<file path="config.mk">
export PLATFORM = asap7
export DESIGN_NAME = st4_result_writer
export DESIGN_NICKNAME = d
export VERILOG_FILES = /design/src/rtl/st_pkg.sv /design/src/rtl/st4_result_writer.sv
export SDC_FILE = /design/constraint.sdc
export NUM_CORES = 1
export LEC_CHECK = 0
export ABC_AREA = 1
export BUFFER_PORTS_ARGS = -buffer_cell BUFx4_ASAP7_75t_R
export CORE_MARGIN = 1.5
export CORE_UTILIZATION = 33
export CORNER = WC
export DETAILED_ROUTE_END_ITERATION = 10
export PLACE_DENSITY = 0.66
export SLEW_MARGIN = 20
export SYNTH_ARGS = -nofsm -noshare
export SYNTH_HDL_FRONTEND = slang
export SYNTH_SLANG_ARGS = --single-unit
</file>
<file path="constraint.sdc">
# times in ps, capacitances in fF
create_clock -name clk -period 370 [get_ports clk]
set_clock_uncertainty 20 [all_clocks]
set_input_delay 18.5 -clock clk [delete_from_list [all_inputs] [get_ports clk]]
set_output_delay 18.5 -clock clk [all_outputs]
set_load 2 [all_outputs]
</file>
<file path="src/rtl/st_pkg.sv">
// Shared stage-3/stage-4 definitions: funct codes, writer states, HI register.
package st_pkg;

    localparam logic [3:0] FN_ADD  = 4'b0000;
    localparam logic [3:0] FN_SUB  = 4'b0001;
    localparam logic [3:0] FN_AND  = 4'b0010;
    localparam logic [3:0] FN_MULT = 4'b0100;
    localparam logic [3:0] FN_DIV  = 4'b0101;
    localparam logic [3:0] FN_OR   = 4'b0111;
    localparam logic [3:0] FN_SWAP = 4'b1000;
    localparam logic [3:0] FN_XOR  = 4'b1001;
    localparam logic [3:0] FN_CMP  = 4'b1010;
    localparam logic [3:0] FN_TST  = 4'b1011;
    localparam logic [3:0] FN_BR   = 4'b1100;
    localparam logic [3:0] FN_NOP  = 4'b1101;

    localparam logic [3:0] HI_REG_DEFAULT = 4'd15;

    typedef enum logic [1:0] {
        ST_IDLE = 2'd0,
        ST_WR1  = 2'd1,
        ST_WR2  = 2'd2,
        ST_HALT = 2'd3
    } st_state_t;

    typedef enum logic [1:0] {
        WC_NONE   = 2'd0,
        WC_SINGLE = 2'd1,
        WC_DUAL   = 2'd2
    } wr_class_t;

    function automatic wr_class_t funct_class(input logic [3:0] f);
        wr_class_t c;
        case (f)
            FN_MULT, FN_DIV, FN_SWAP:                 c = WC_DUAL;
            FN_ADD, FN_SUB, FN_AND, FN_OR, FN_XOR:    c = WC_SINGLE;
            default:                                  c = WC_NONE;
        endcase
        return c;
    endfunction

endpackage

</file>
<file path="src/rtl/st4_result_writer.sv">
// Stage-4 result writer: sequences one or two register-file writes per op
// and halts on add/sub overflow until software clears it.
module st4_result_writer
    import st_pkg::*;
#(
    parameter int         DATA_W = 16,
    parameter logic [3:0] HI_REG = HI_REG_DEFAULT
) (
    input  logic              clk,
    input  logic              rst,
    input  logic              in_valid,
    output logic              in_ready,
    input  logic [3:0]        alu_funct,
    input  logic [DATA_W-1:0] alu_out1,
    input  logic [DATA_W-1:0] alu_out2,
    input  logic              alu_exception,
    input  logic [3:0]        dest_reg,
    input  logic [3:0]        src_reg,
    output logic              wr_en,
    output logic [3:0]        wr_addr,
    output logic [DATA_W-1:0] wr_data,
    output logic              exc_flag,
    output logic [3:0]        exc_funct,
    input  logic              exc_clear,
    output logic [7:0]        exc_count
);

    st_state_t         state;
    logic              dual_q;
    logic [3:0]        hi_addr;
    logic [DATA_W-1:0] hi_data;
    logic              accept;
    wr_class_t         cls;

    always_comb begin
        accept = in_valid && in_ready;
        cls    = funct_class(alu_funct);
    end

    always_ff @(posedge clk or posedge rst) begin
        if (rst) begin
            state     <= ST_IDLE;
            in_ready  <= 1'b1;
            dual_q    <= 1'b0;
            hi_addr   <= '0;
            hi_data   <= '0;
            wr_en     <= 1'b0;
            wr_addr   <= '0;
            wr_data   <= '0;
            exc_flag  <= 1'b0;
            exc_funct <= '0;
            exc_count <= '0;
        end else begin
            case (state)
                ST_HALT: begin
                    wr_en <= 1'b0;
                    if (exc_clear) begin
                        state    <= ST_IDLE;
                        exc_flag <= 1'b0;
                        in_ready <= 1'b1;
                    end
                end
                ST_WR2: begin
                    state    <= ST_IDLE;
                    wr_en    <= 1'b0;
                    in_ready <= 1'b1;
                end
                default: begin
                    // WR1 of a dual op owns the next cycle; nothing was accepted.
                    if (state == ST_WR1 && dual_q) begin
                        state   <= ST_WR2;
                        dual_q  <= 1'b0;
                        wr_en   <= 1'b1;
                        wr_addr <= hi_addr;
                        wr_data <= hi_data;
                    end else if (accept && alu_exception) begin
                        state     <= ST_HALT;
                        wr_en     <= 1'b0;
                        in_ready  <= 1'b0;
                        exc_flag  <= 1'b1;
                        exc_funct <= alu_funct;
                        if (exc_count != 8'hFF)
                            exc_count <= exc_count + 8'd1;
                    end else if (accept && cls != WC_NONE) begin
                        state   <= ST_WR1;
                        wr_en   <= 1'b1;
                        wr_addr <= dest_reg;
                        wr_data <= alu_out1;
                        if (cls == WC_DUAL) begin
                            dual_q   <= 1'b1;
                            in_ready <= 1'b0;
                            hi_addr  <= (alu_funct == FN_SWAP) ? src_reg : HI_REG;
                            hi_data  <= alu_out2;
                        end else begin
                            in_ready <= 1'b1;
                        end
                    end else begin
                        state    <= ST_IDLE;
                        wr_en    <= 1'b0;
                        in_ready <= 1'b1;
                    end
                end
            endcase
        end
    end

endmodule

</file>
==> summary.md, run 1 <==
| Metric | Value |
|---|---|
| NumNets Final | `682` |
| Die X | `15.3 µm` |
| Final worst slack | `-1.77 ps` |
| Crit-path max FO | `10` |
| Fraction of layout cells with a size suffix above 1 | `42.5%` |
| Synth area leaders | `DFFASRHQNx1, OAI21x1, NAND2x1` |
| Syn avg cell area | `0.139 µm²` |
| DRT antenna net count | `0` |
| Status | `finished with violations` |
| Leading area contributor after synthesis | `DFFASRHQNx1` |
| PortBufs | `83` |
| Routed len/inst | `1.55 µm` |
| Clk slew on worst S/H paths | `30 ps` |
| Final setup viols | `12` |
| Max Fclk | `2690 MHz` |
| Worst Path Required | `406 ps` |
| H-Tree Depth | `3` |
| Worst-Skew Late Latency | `90 ps` |
| Netlist Area Pre-Place | `49.8 µm²` |
| Die area | `234 µm²` |
| Critical Path End Type | `flip-flop` |
| Yosys Warn Count | `1` |
| Most frequent cells in the layout | `BUFx2, OAI21x1, BUFx4, INVx1` |
| Worst-Margin Slew | `149 ps` |
| Site Rows | `45` |
| Max-slew headroom | `53.3%` |
| Grt total ovfl | `0` |
| Worst vdd ir | `2.62 mV` |
| CTS tree | `built` |
| Core area | `149 µm²` |
| Vias/cell | `5.42` |
| Fin crit share | `100%` |
| DP HPWL | `828 µm` |
| Vias after detailed routing | `3937` |
| Layout Utilization | `50.4%` |
| Slew Limit Fails | `0` |
| Gpl congestion | `0.528` |
| WS Path Type | `flip-flop to flip-flop` |
| Detailed Routing Iterations Pass 1 | `4` |
| GRT Overall Usage | `6.36%` |
| Detailed Route Iter0 Violations | `42` |
| Cells after Synth | `358` |
| FF+latch count, synth | `58` |
| I/O pin cnt | `84` |
| Pre-CTS setup slack | `-26.6 ps` |
| N_diodes | `0` |
| Die Y-Extent | `15.3 µm` |
| Initial Util | `33.4%` |
| Netlist cell types | `27` |
| Vias in the first global route | `4019` |
| Most common cell after layout, fill and taps aside | `BUFx2` |
| Clock Path Buffers | `2` |
| Minimum clock period | `372 ps` |
| Failing checks | `setup timing` |
| Worst EP arrival | `408 ps` |
| Pwr Density | `10400 nW/µm²` |
| Tot Pwr | `0.785 mW` |
| Kind of start point of the critical path | `flip-flop` |
| Final Instance Area | `75.1 µm²` |
| Leakage | `813 nW` |
| DRC | `0` |
| Cts bufs inserted | `9` |
| Hold WC Path Type | `primary input to flip-flop` |
| Share of the synthesized area in the top cell type | `44.1%` |
| Largest net degree at the start of global routing | `33` |
| First-pass GRT wire length | `1880 µm` |
| RSZ-0062 raised after global routing | `yes` |
| Post-synthesis sequential area ratio | `44.1%` |
| Final hold violation count | `0` |
| Max-capacitance violation count | `0` |
| Clock Tree Root | `BUFx4` |
| Setup tns final | `-8.60 ps` |
| Final wirelength | `1120 µm` |
| Synth-to-layout area growth | `50.8%` |
| Placed instance area | `64.7 µm²` |
| Sink Count | `58` |
## sequential cells by signal (all words and copies together) (netlist names)
register and cells:
hi_data 16, wr_data 16, exc_count 8, exc_funct 4, hi_addr 4, wr_addr 4
state 2, dual_q 1, exc_flag 1, in_ready 1, wr_en 1
## layer usage
layer / up-vias / GRT usage [%] / wire length, µm
M2: 2107 / 13.2 / 417
M7: - / 0 / 0
M5: 0 / 3.12 / 71
M6: 0 / 0 / 0
M4: 59 / 1.98 / 80
M3: 173 / 12.8 / 555
M1: 1598 / - / -
## cell families after synthesis
logic type      share of synthesized area, %
other cells                           0.0878
simple gates                            15.4
flops                                   44.1
buf+inv                                 11.2
xor+xnor                                2.25
compound gates                          26.9
## report_power, final
group	switching, mW	leakage [nW]	internal, mW
clock	0.0508	31.0	0.0670
sequential	0.0456	133	0.233
combinational	0.197	649	0.191
total	0.293	813	0.490
## metrics by stage
step,hold WS (ps),cells
6_report,5.92,727
5_1_grt,2.28,727
4_1_cts,1.19,724
3_5_place_dp,25.1,600
3_3_place_gp,24.9,600
2_1_floorplan,-8.86,415
## cells in the mapped netlist
| cell | count |
|---|---|
| OAI22x1 | 1 |
| AOI21x1 | 7 |
| INVx1 | 77 |
| OAI21x1 | 100 |
| XOR2x2 | 7 |
| AO21x1 | 6 |
| INVx2 | 3 |
| AND4x1 | 4 |
| NAND2x2 | 5 |
| NAND3x2 | 1 |
| OA21x2 | 1 |
| NOR2x2 | 4 |
| AOI22x1 | 1 |
| BUFx2 | 8 |
| OR3x1 | 1 |
| INVx3 | 3 |
| TIEHIx1 | 1 |
| BUFx4f | 4 |
| NOR3x1 | 2 |
| NAND2x1 | 41 |
| DFFASRHQNx1 | 58 |
| NOR2x1 | 12 |
| INVx4 | 1 |
| BUFx12f | 2 |
| NAND3x1 | 1 |
| BUFx3 | 2 |
| AND2x2 | 5 |
## critical path: stages, from the launching register on
cell and delay [ps]:
DFFASRHQNx1 90, BUFx3 36, INVx2 14, NOR2x2 18, NAND2x2 19, INVx3 16, OAI21x1 31, INVx3 27
NAND2x2 40, OAI21x1 27
## worst paths after layout
kind	start	to	slack (ps)	cells after the start
max	state[1]	hi_data[1]	-2	9
min	alu_funct[0]	exc_funct[0]	6	5
max reg2reg	state[1]	hi_data[1]	-2	9
min reg2reg	wr_data[15]	wr_data[15]	61	1
max in group asynchronous	rst	wr_data[8]	196	5
min in group asynchronous	rst	exc_count[2]	8	4
## repair_timing
item | in CTS | in global routing
pin swaps | 1 | 2
setup buffers | 1 | 2
hold buffers | 106 | 0
gates resized for setup | 4 | 4
gates cloned | 2 | 1
endpoints found under the setup margin | 44 | 48
hold endpoints to repair | 79 | 0
## area by class of cell
type	instances	area, µm²
fillers	802	73.8
multi-input cells	200	22.4
flip-flops and latches	58	22.0
repair buffers	222	19.9
inverters	84	3.89
well taps	90	2.62
tie cells	58	2.54
clock buffers	14	1.72
clock inverters	1	0.0729
No activity file was read; power rests on OpenSTA's default activity.
==> run 2, diff against run 1 <==
CORE_MARGIN = 1   (was 1.5)
SKIP_LAST_GASP = 1   (was default)
==> summary.md, run 2 (synthesis gave the netlist of run 1 again) <==
| Metric | Value |
|---|---|
| Finished Layout Cells | `728` |
| Crit path max-delay family | `flip-flops` |
| Detailed Route Iter0 Violations | `45` |
| WHS | `7.86 ps` |
| Critical Path End Type | `flip-flop` |
| Minimum clock period | `383 ps` |
| DRC | `0` |
| Final setup viols | `37` |
| Max-slew headroom | `65.8%` |
| H-Tree Depth | `3` |
| Worst Path Required | `407 ps` |
| Worst vdd ir | `2.47 mV` |
| Core area | `149 µm²` |
| # placed instances | `602` |
| Routed len/inst | `1.43 µm` |
| RSZ-0062 raised after global routing | `yes` |
| Worst-Margin Slew | `109 ps` |
| DP HPWL | `781 µm` |
| Hold WC Path Type | `primary input to flip-flop` |
| GRT Overall Usage | `6.79%` |
| Final Instance Area | `74.8 µm²` |
| Final wirelength | `1040 µm` |
| Leakage | `803 nW` |
| Kind of start point of the critical path | `flip-flop` |
| Vias in the first global route | `4044` |
| Max Fclk | `2610 MHz` |
| Pwr Density | `10300 nW/µm²` |
| Slowest stage delay, CP | `112 ps` |
| Final worst slack | `-12.9 ps` |
| Most frequent cells in the layout | `BUFx2, OAI21x1, BUFx4, INVx1` |
| Pre-CTS setup slack | `-10.5 ps` |
| Clock Tree Root | `BUFx4` |
| Buf+Inv Stages, Crit Path | `3` |
| Biggest regs | `hi_data x16, wr_data x16, exc_count x8` |
| PortBufs | `83` |
| Sink Count | `58` |
| Die Y-Extent | `14.3 µm` |
| Crit path cell chain | `BUFx3 > NAND2x2 > INVx3 > AO21x2 > BUFx6f > OAI21x1` |
| Site Rows | `45` |
| Fraction of layout cells with a size suffix above 1 | `42.5%` |
| Vias/cell | `5.28` |
| Vias after detailed routing | `3847` |
| Crit-path max FO | `8` |
| Slew Limit Fails | `0` |
| Worst-Skew Late Latency | `89 ps` |
| Failing checks | `setup timing` |
| Max-capacitance violation count | `0` |
| First-pass GRT wire length | `1790 µm` |
| Clock Path Buffers | `2` |
| Most common cell after layout, fill and taps aside | `BUFx2` |
| DRT M2 WL | `383 µm` |
| Detailed Routing Iterations Pass 1 | `4` |
| M4 routed WL | `76 µm` |
| NumNets Final | `682` |
| Cts bufs inserted | `9` |
| Synth-to-layout area growth | `50.2%` |
| N_diodes | `0` |
| Worst R2R Setup Slack | `-13 ps` |
| Grt total ovfl | `0` |
| I/O pin cnt | `84` |
| Initial Util | `33.4%` |
| Worst path slowest cell | `DFFASRHQNx1` |
| Largest net degree at the start of global routing | `27` |
| WS Path Type | `flip-flop to flip-flop` |
| Final hold violation count | `0` |
| CTS tree | `built` |
| Gpl congestion | `0.534` |
| Tot Pwr | `0.769 mW` |
| Worst EP arrival | `419 ps` |
| DRT antenna net count | `0` |
| Fillers | `805` |
| M3 WL | `521 µm` |
| Placed instance area | `64.7 µm²` |
| Die X | `14.3 µm` |
| Die area | `204 µm²` |
| Fin crit share | `103%` |
| Clk slew on worst S/H paths | `28 ps` |
| Status | `finished with violations` |
## run 2: final cells by class
class,instances,area [µm²],share of cell area [%]
clock buffers,15,1.62,2.16
clock inverters,1,0.0729,0.0974
inverters,84,3.89,5.20
multi-input cells,199,22.2,29.7
flip-flops and latches,58,22.0,29.4
well taps,90,2.62,3.51
tie cells,58,2.54,3.39
repair buffers,223,19.9,26.6
## run 2: tightest hold or removal path, delay by kind of cell
| kind | cells | cell delay, ps |
|---|---|---|
| and+or+nand+nor | 1 | 17 |
| buffers and inverters | 3 | 77 |
| AOI/OAI and AO/OA | 1 | 27 |
## run 2: repair_timing
| item | 4_1_cts | 5_1_grt |
|---|---|---|
| setup buffers | 1 | 1 |
| gates resized for setup | 8 | 2 |
| setup endpoints to repair | 43 | 52 |
| hold endpoints to repair | 74 | 0 |
| gates cloned | 1 | 0 |
| hold buffers | 107 | 0 |
| pin swaps | 1 | 1 |
## run 2: per-layer routing
metal | vias to the layer above | share of wire [%] | global-route usage (%)
M3 | 155 | 50 | 13.8
M4 | 58 | 7.3 | 2.16
M1 | 1598 | - | -
M7 | - | 0 | 0
M5 | 0 | 5.8 | 3.21
M2 | 2036 | 37 | 14.0
M6 | 0 | 0 | 0
## run 2: power breakdown
| group | internal (mW) | leakage, nW | switching, mW | total (mW) |
|---|---|---|---|---|
| Sequential | 0.233 | 133 | 0.0469 | 0.280 |
| Combinational | 0.186 | 642 | 0.192 | 0.379 |
| Clock | 0.0607 | 28.2 | 0.0497 | 0.110 |
## run 2: path summary, 6_finish.rpt
kind,start,end,depth (start not counted)
setup / recovery,state[1],wr_data[11],6
hold / removal,alu_funct[2],exc_funct[2],5
setup reg to reg,state[1],wr_data[11],6
hold reg to reg,wr_data[15],wr_data[15],1
max in group asynchronous,rst,wr_data[4],6
min in group asynchronous,rst,state[0],5
## run 2: per-stage QoR
| step | util (%) | TNS [ps] |
|---|---|---|
| after floorplan | - | -1124 |
| after global placement | 43.4 | -71.7 |
| after detailed placement | 43.4 | -201 |
| after CTS | 50.2 | -274 |
| after global routing | 50.2 | -756 |
| final | 50.2 | -260 |
==> run 3, diff against run 2 <==
HOLD_SLACK_MARGIN = 15.0   (was default)
TNS_END_PERCENT = 5   (was default)
==> summary.md, run 3 (synthesis gave the netlist of run 1 again) <==
| Metric | Value |
|---|---|
| Status | `finished with violations` |
| Failing checks | `setup timing` |
| Crit path max-delay family | `flip-flops` |
| Pre-CTS setup slack | `-10.6 ps` |
| Placed instance area | `64.4 µm²` |
| Slowest stage delay, CP | `107 ps` |
| Pwr Density | `10200 nW/µm²` |
| RSZ-0062 raised after global routing | `yes` |
| Final Instance Area | `76.4 µm²` |
| Vias/cell | `5.42` |
| Finished Layout Cells | `752` |
| Synth-to-layout area growth | `53.5%` |
| Crit-path max FO | `16` |
| Most common cell after layout, fill and taps aside | `BUFx2` |
| Buf+Inv Stages, Crit Path | `2` |
| Detailed Routing Iterations Pass 1 | `3` |
| Fraction of layout cells with a size suffix above 1 | `44.7%` |
| Fillers | `777` |
| Worst Path Required | `408 ps` |
| Worst vdd ir | `2.05 mV` |
| Crit path cell chain | `BUFx6f > NAND2x2 > BUFx6f > NAND2x1 > OAI21x1 > OAI21x1 > OAI21x1` |
| Worst EP arrival | `408 ps` |
| Fin crit share | `100%` |
| Crit path top cell by count | `OAI21x1` |
| Final wirelength | `1110 µm` |
| Gpl congestion | `0.536` |
| Clk slew on worst S/H paths | `30 ps` |
| Layout Utilization | `51.3%` |
| CTS tree | `built` |
| Initial Util | `33.4%` |
| Multi-input gate area | `22.4 µm²` |
| Slew Limit Fails | `0` |
| I/O pin cnt | `84` |
| Largest net degree at the start of global routing | `26` |
| First-pass GRT wire length | `1870 µm` |
| Cts bufs inserted | `9` |
| Detailed Route Iter0 Violations | `57` |
| Clock Path Buffers | `2` |
| Hold WC Path Type | `primary input to flip-flop` |
| Core area | `149 µm²` |
| Kind of start point of the critical path | `flip-flop` |
| DRT antenna net count | `0` |
| Final worst slack | `-0.0545 ps` |
| Site Rows | `45` |
| Die Y-Extent | `14.3 µm` |
| DP HPWL | `822 µm` |
| WS Path Type | `flip-flop to flip-flop` |
| Die X | `14.3 µm` |
| Routed len/inst | `1.47 µm` |
| Vias after detailed routing | `4077` |
| GRT Overall Usage | `7.08%` |
| Final hold violation count | `0` |
| # placed instances | `600` |
| Leakage | `811 nW` |
| Worst path slowest cell | `DFFASRHQNx1` |
| H-Tree Depth | `3` |
| Critical Path End Type | `flip-flop` |
| Tot Pwr | `0.783 mW` |
| Max Fclk | `2700 MHz` |
| Minimum clock period | `370 ps` |
| Worst-Margin Slew | `180 ps` |
| Biggest regs | `hi_data x16, wr_data x16, exc_count x8` |
| Flip-flop and latch area | `22.0 µm²` |
| Sink Count | `58` |
| Die area | `204 µm²` |
| DRC | `0` |
| Final setup viols | `1` |
| Clock Tree Root | `BUFx4` |
| Max-capacitance violation count | `0` |
| Max-slew headroom | `43.9%` |
| Grt total ovfl | `0` |
| Worst-Skew Late Latency | `91 ps` |
| Vias in the first global route | `4187` |
| NumNets Final | `706` |
| Most frequent cells in the layout | `BUFx2, OAI21x1, BUFx4, INVx1` |
| N_diodes | `0` |
| PortBufs | `83` |
## run 3: cell count changes in the layout (fill, tap and decap cells not counted), moves of 2 or more
| cell | before | now |
|---|---|---|
| BUFx2 | 126 | 147 |
| NAND2x2 | 5 | 8 |
| BUFx12f | 2 | 0 |
| BUFx3 | 4 | 6 |
| NAND2x1 | 41 | 39 |
## run 3: layer usage
layer | global-route usage (%) | routed length, µm | up-vias
M7 | 0 | 0 | -
M6 | 0 | 0 | 0
M5 | 3.53 | 67 | 0
M4 | 2.07 | 65 | 72
M3 | 14.6 | 574 | 163
M2 | 14.4 | 400 | 2195
M1 | - | - | 1647
## run 3: path summary, 6_finish.rpt
kind | start | end | slack, ps | cells after the start
min | alu_out2[3] | hi_data[3] | 21 | 6
max reg2reg | state[1] | wr_data[0] | -0.05 | 7
max | state[1] | wr_data[0] | -0.05 | 7
min in group asynchronous | rst | in_ready | 27 | 6
min reg2reg | wr_data[11] | wr_data[11] | 61 | 1
max in group asynchronous | rst | hi_addr[3] | 170 | 7
## run 3: layout make-up
type / count / area share [%]
tie cells: 58 / 3.32
clock inverters: 3 / 0.305
flip-flops and latches: 58 / 28.8
repair buffers: 246 / 27.7
clock buffers: 13 / 2.06
multi-input cells: 200 / 29.4
inverters: 84 / 5.09
well taps: 90 / 3.43
## run 3: report_power, final
part | total, mW | leakage [nW] | switching [mW] | internal [mW]
Combinational | 0.383 | 648 | 0.196 | 0.186
Clock | 0.118 | 31.1 | 0.0546 | 0.0636
Sequential | 0.282 | 133 | 0.0497 | 0.232
Total | 0.783 | 811 | 0.300 | 0.482
## run 3: through the flow
stage	TNS (ps)	hold WS, ps
CTS	-17.9	12.4
global route	-316	15.1
detailed placement	-148	25.1
finish	-0.0545	20.8
global placement	-72.2	24.9
floorplan	-1290	-8.86
## run 3: timing repair
item	4_1_cts	5_1_grt
gates resized for setup	3	5
setup endpoints to repair	38	47
endpoints found under the hold margin	82	9
pin swaps	1	4
setup buffers	0	3
hold buffers	124	8
cloned	1	0
## run 3: tightest hold or removal path: stages
cell     delay [ps]
BUFx2            23
BUFx4            37
BUFx2            28
INVx1            11
BUFx2            26
OAI21x1          12
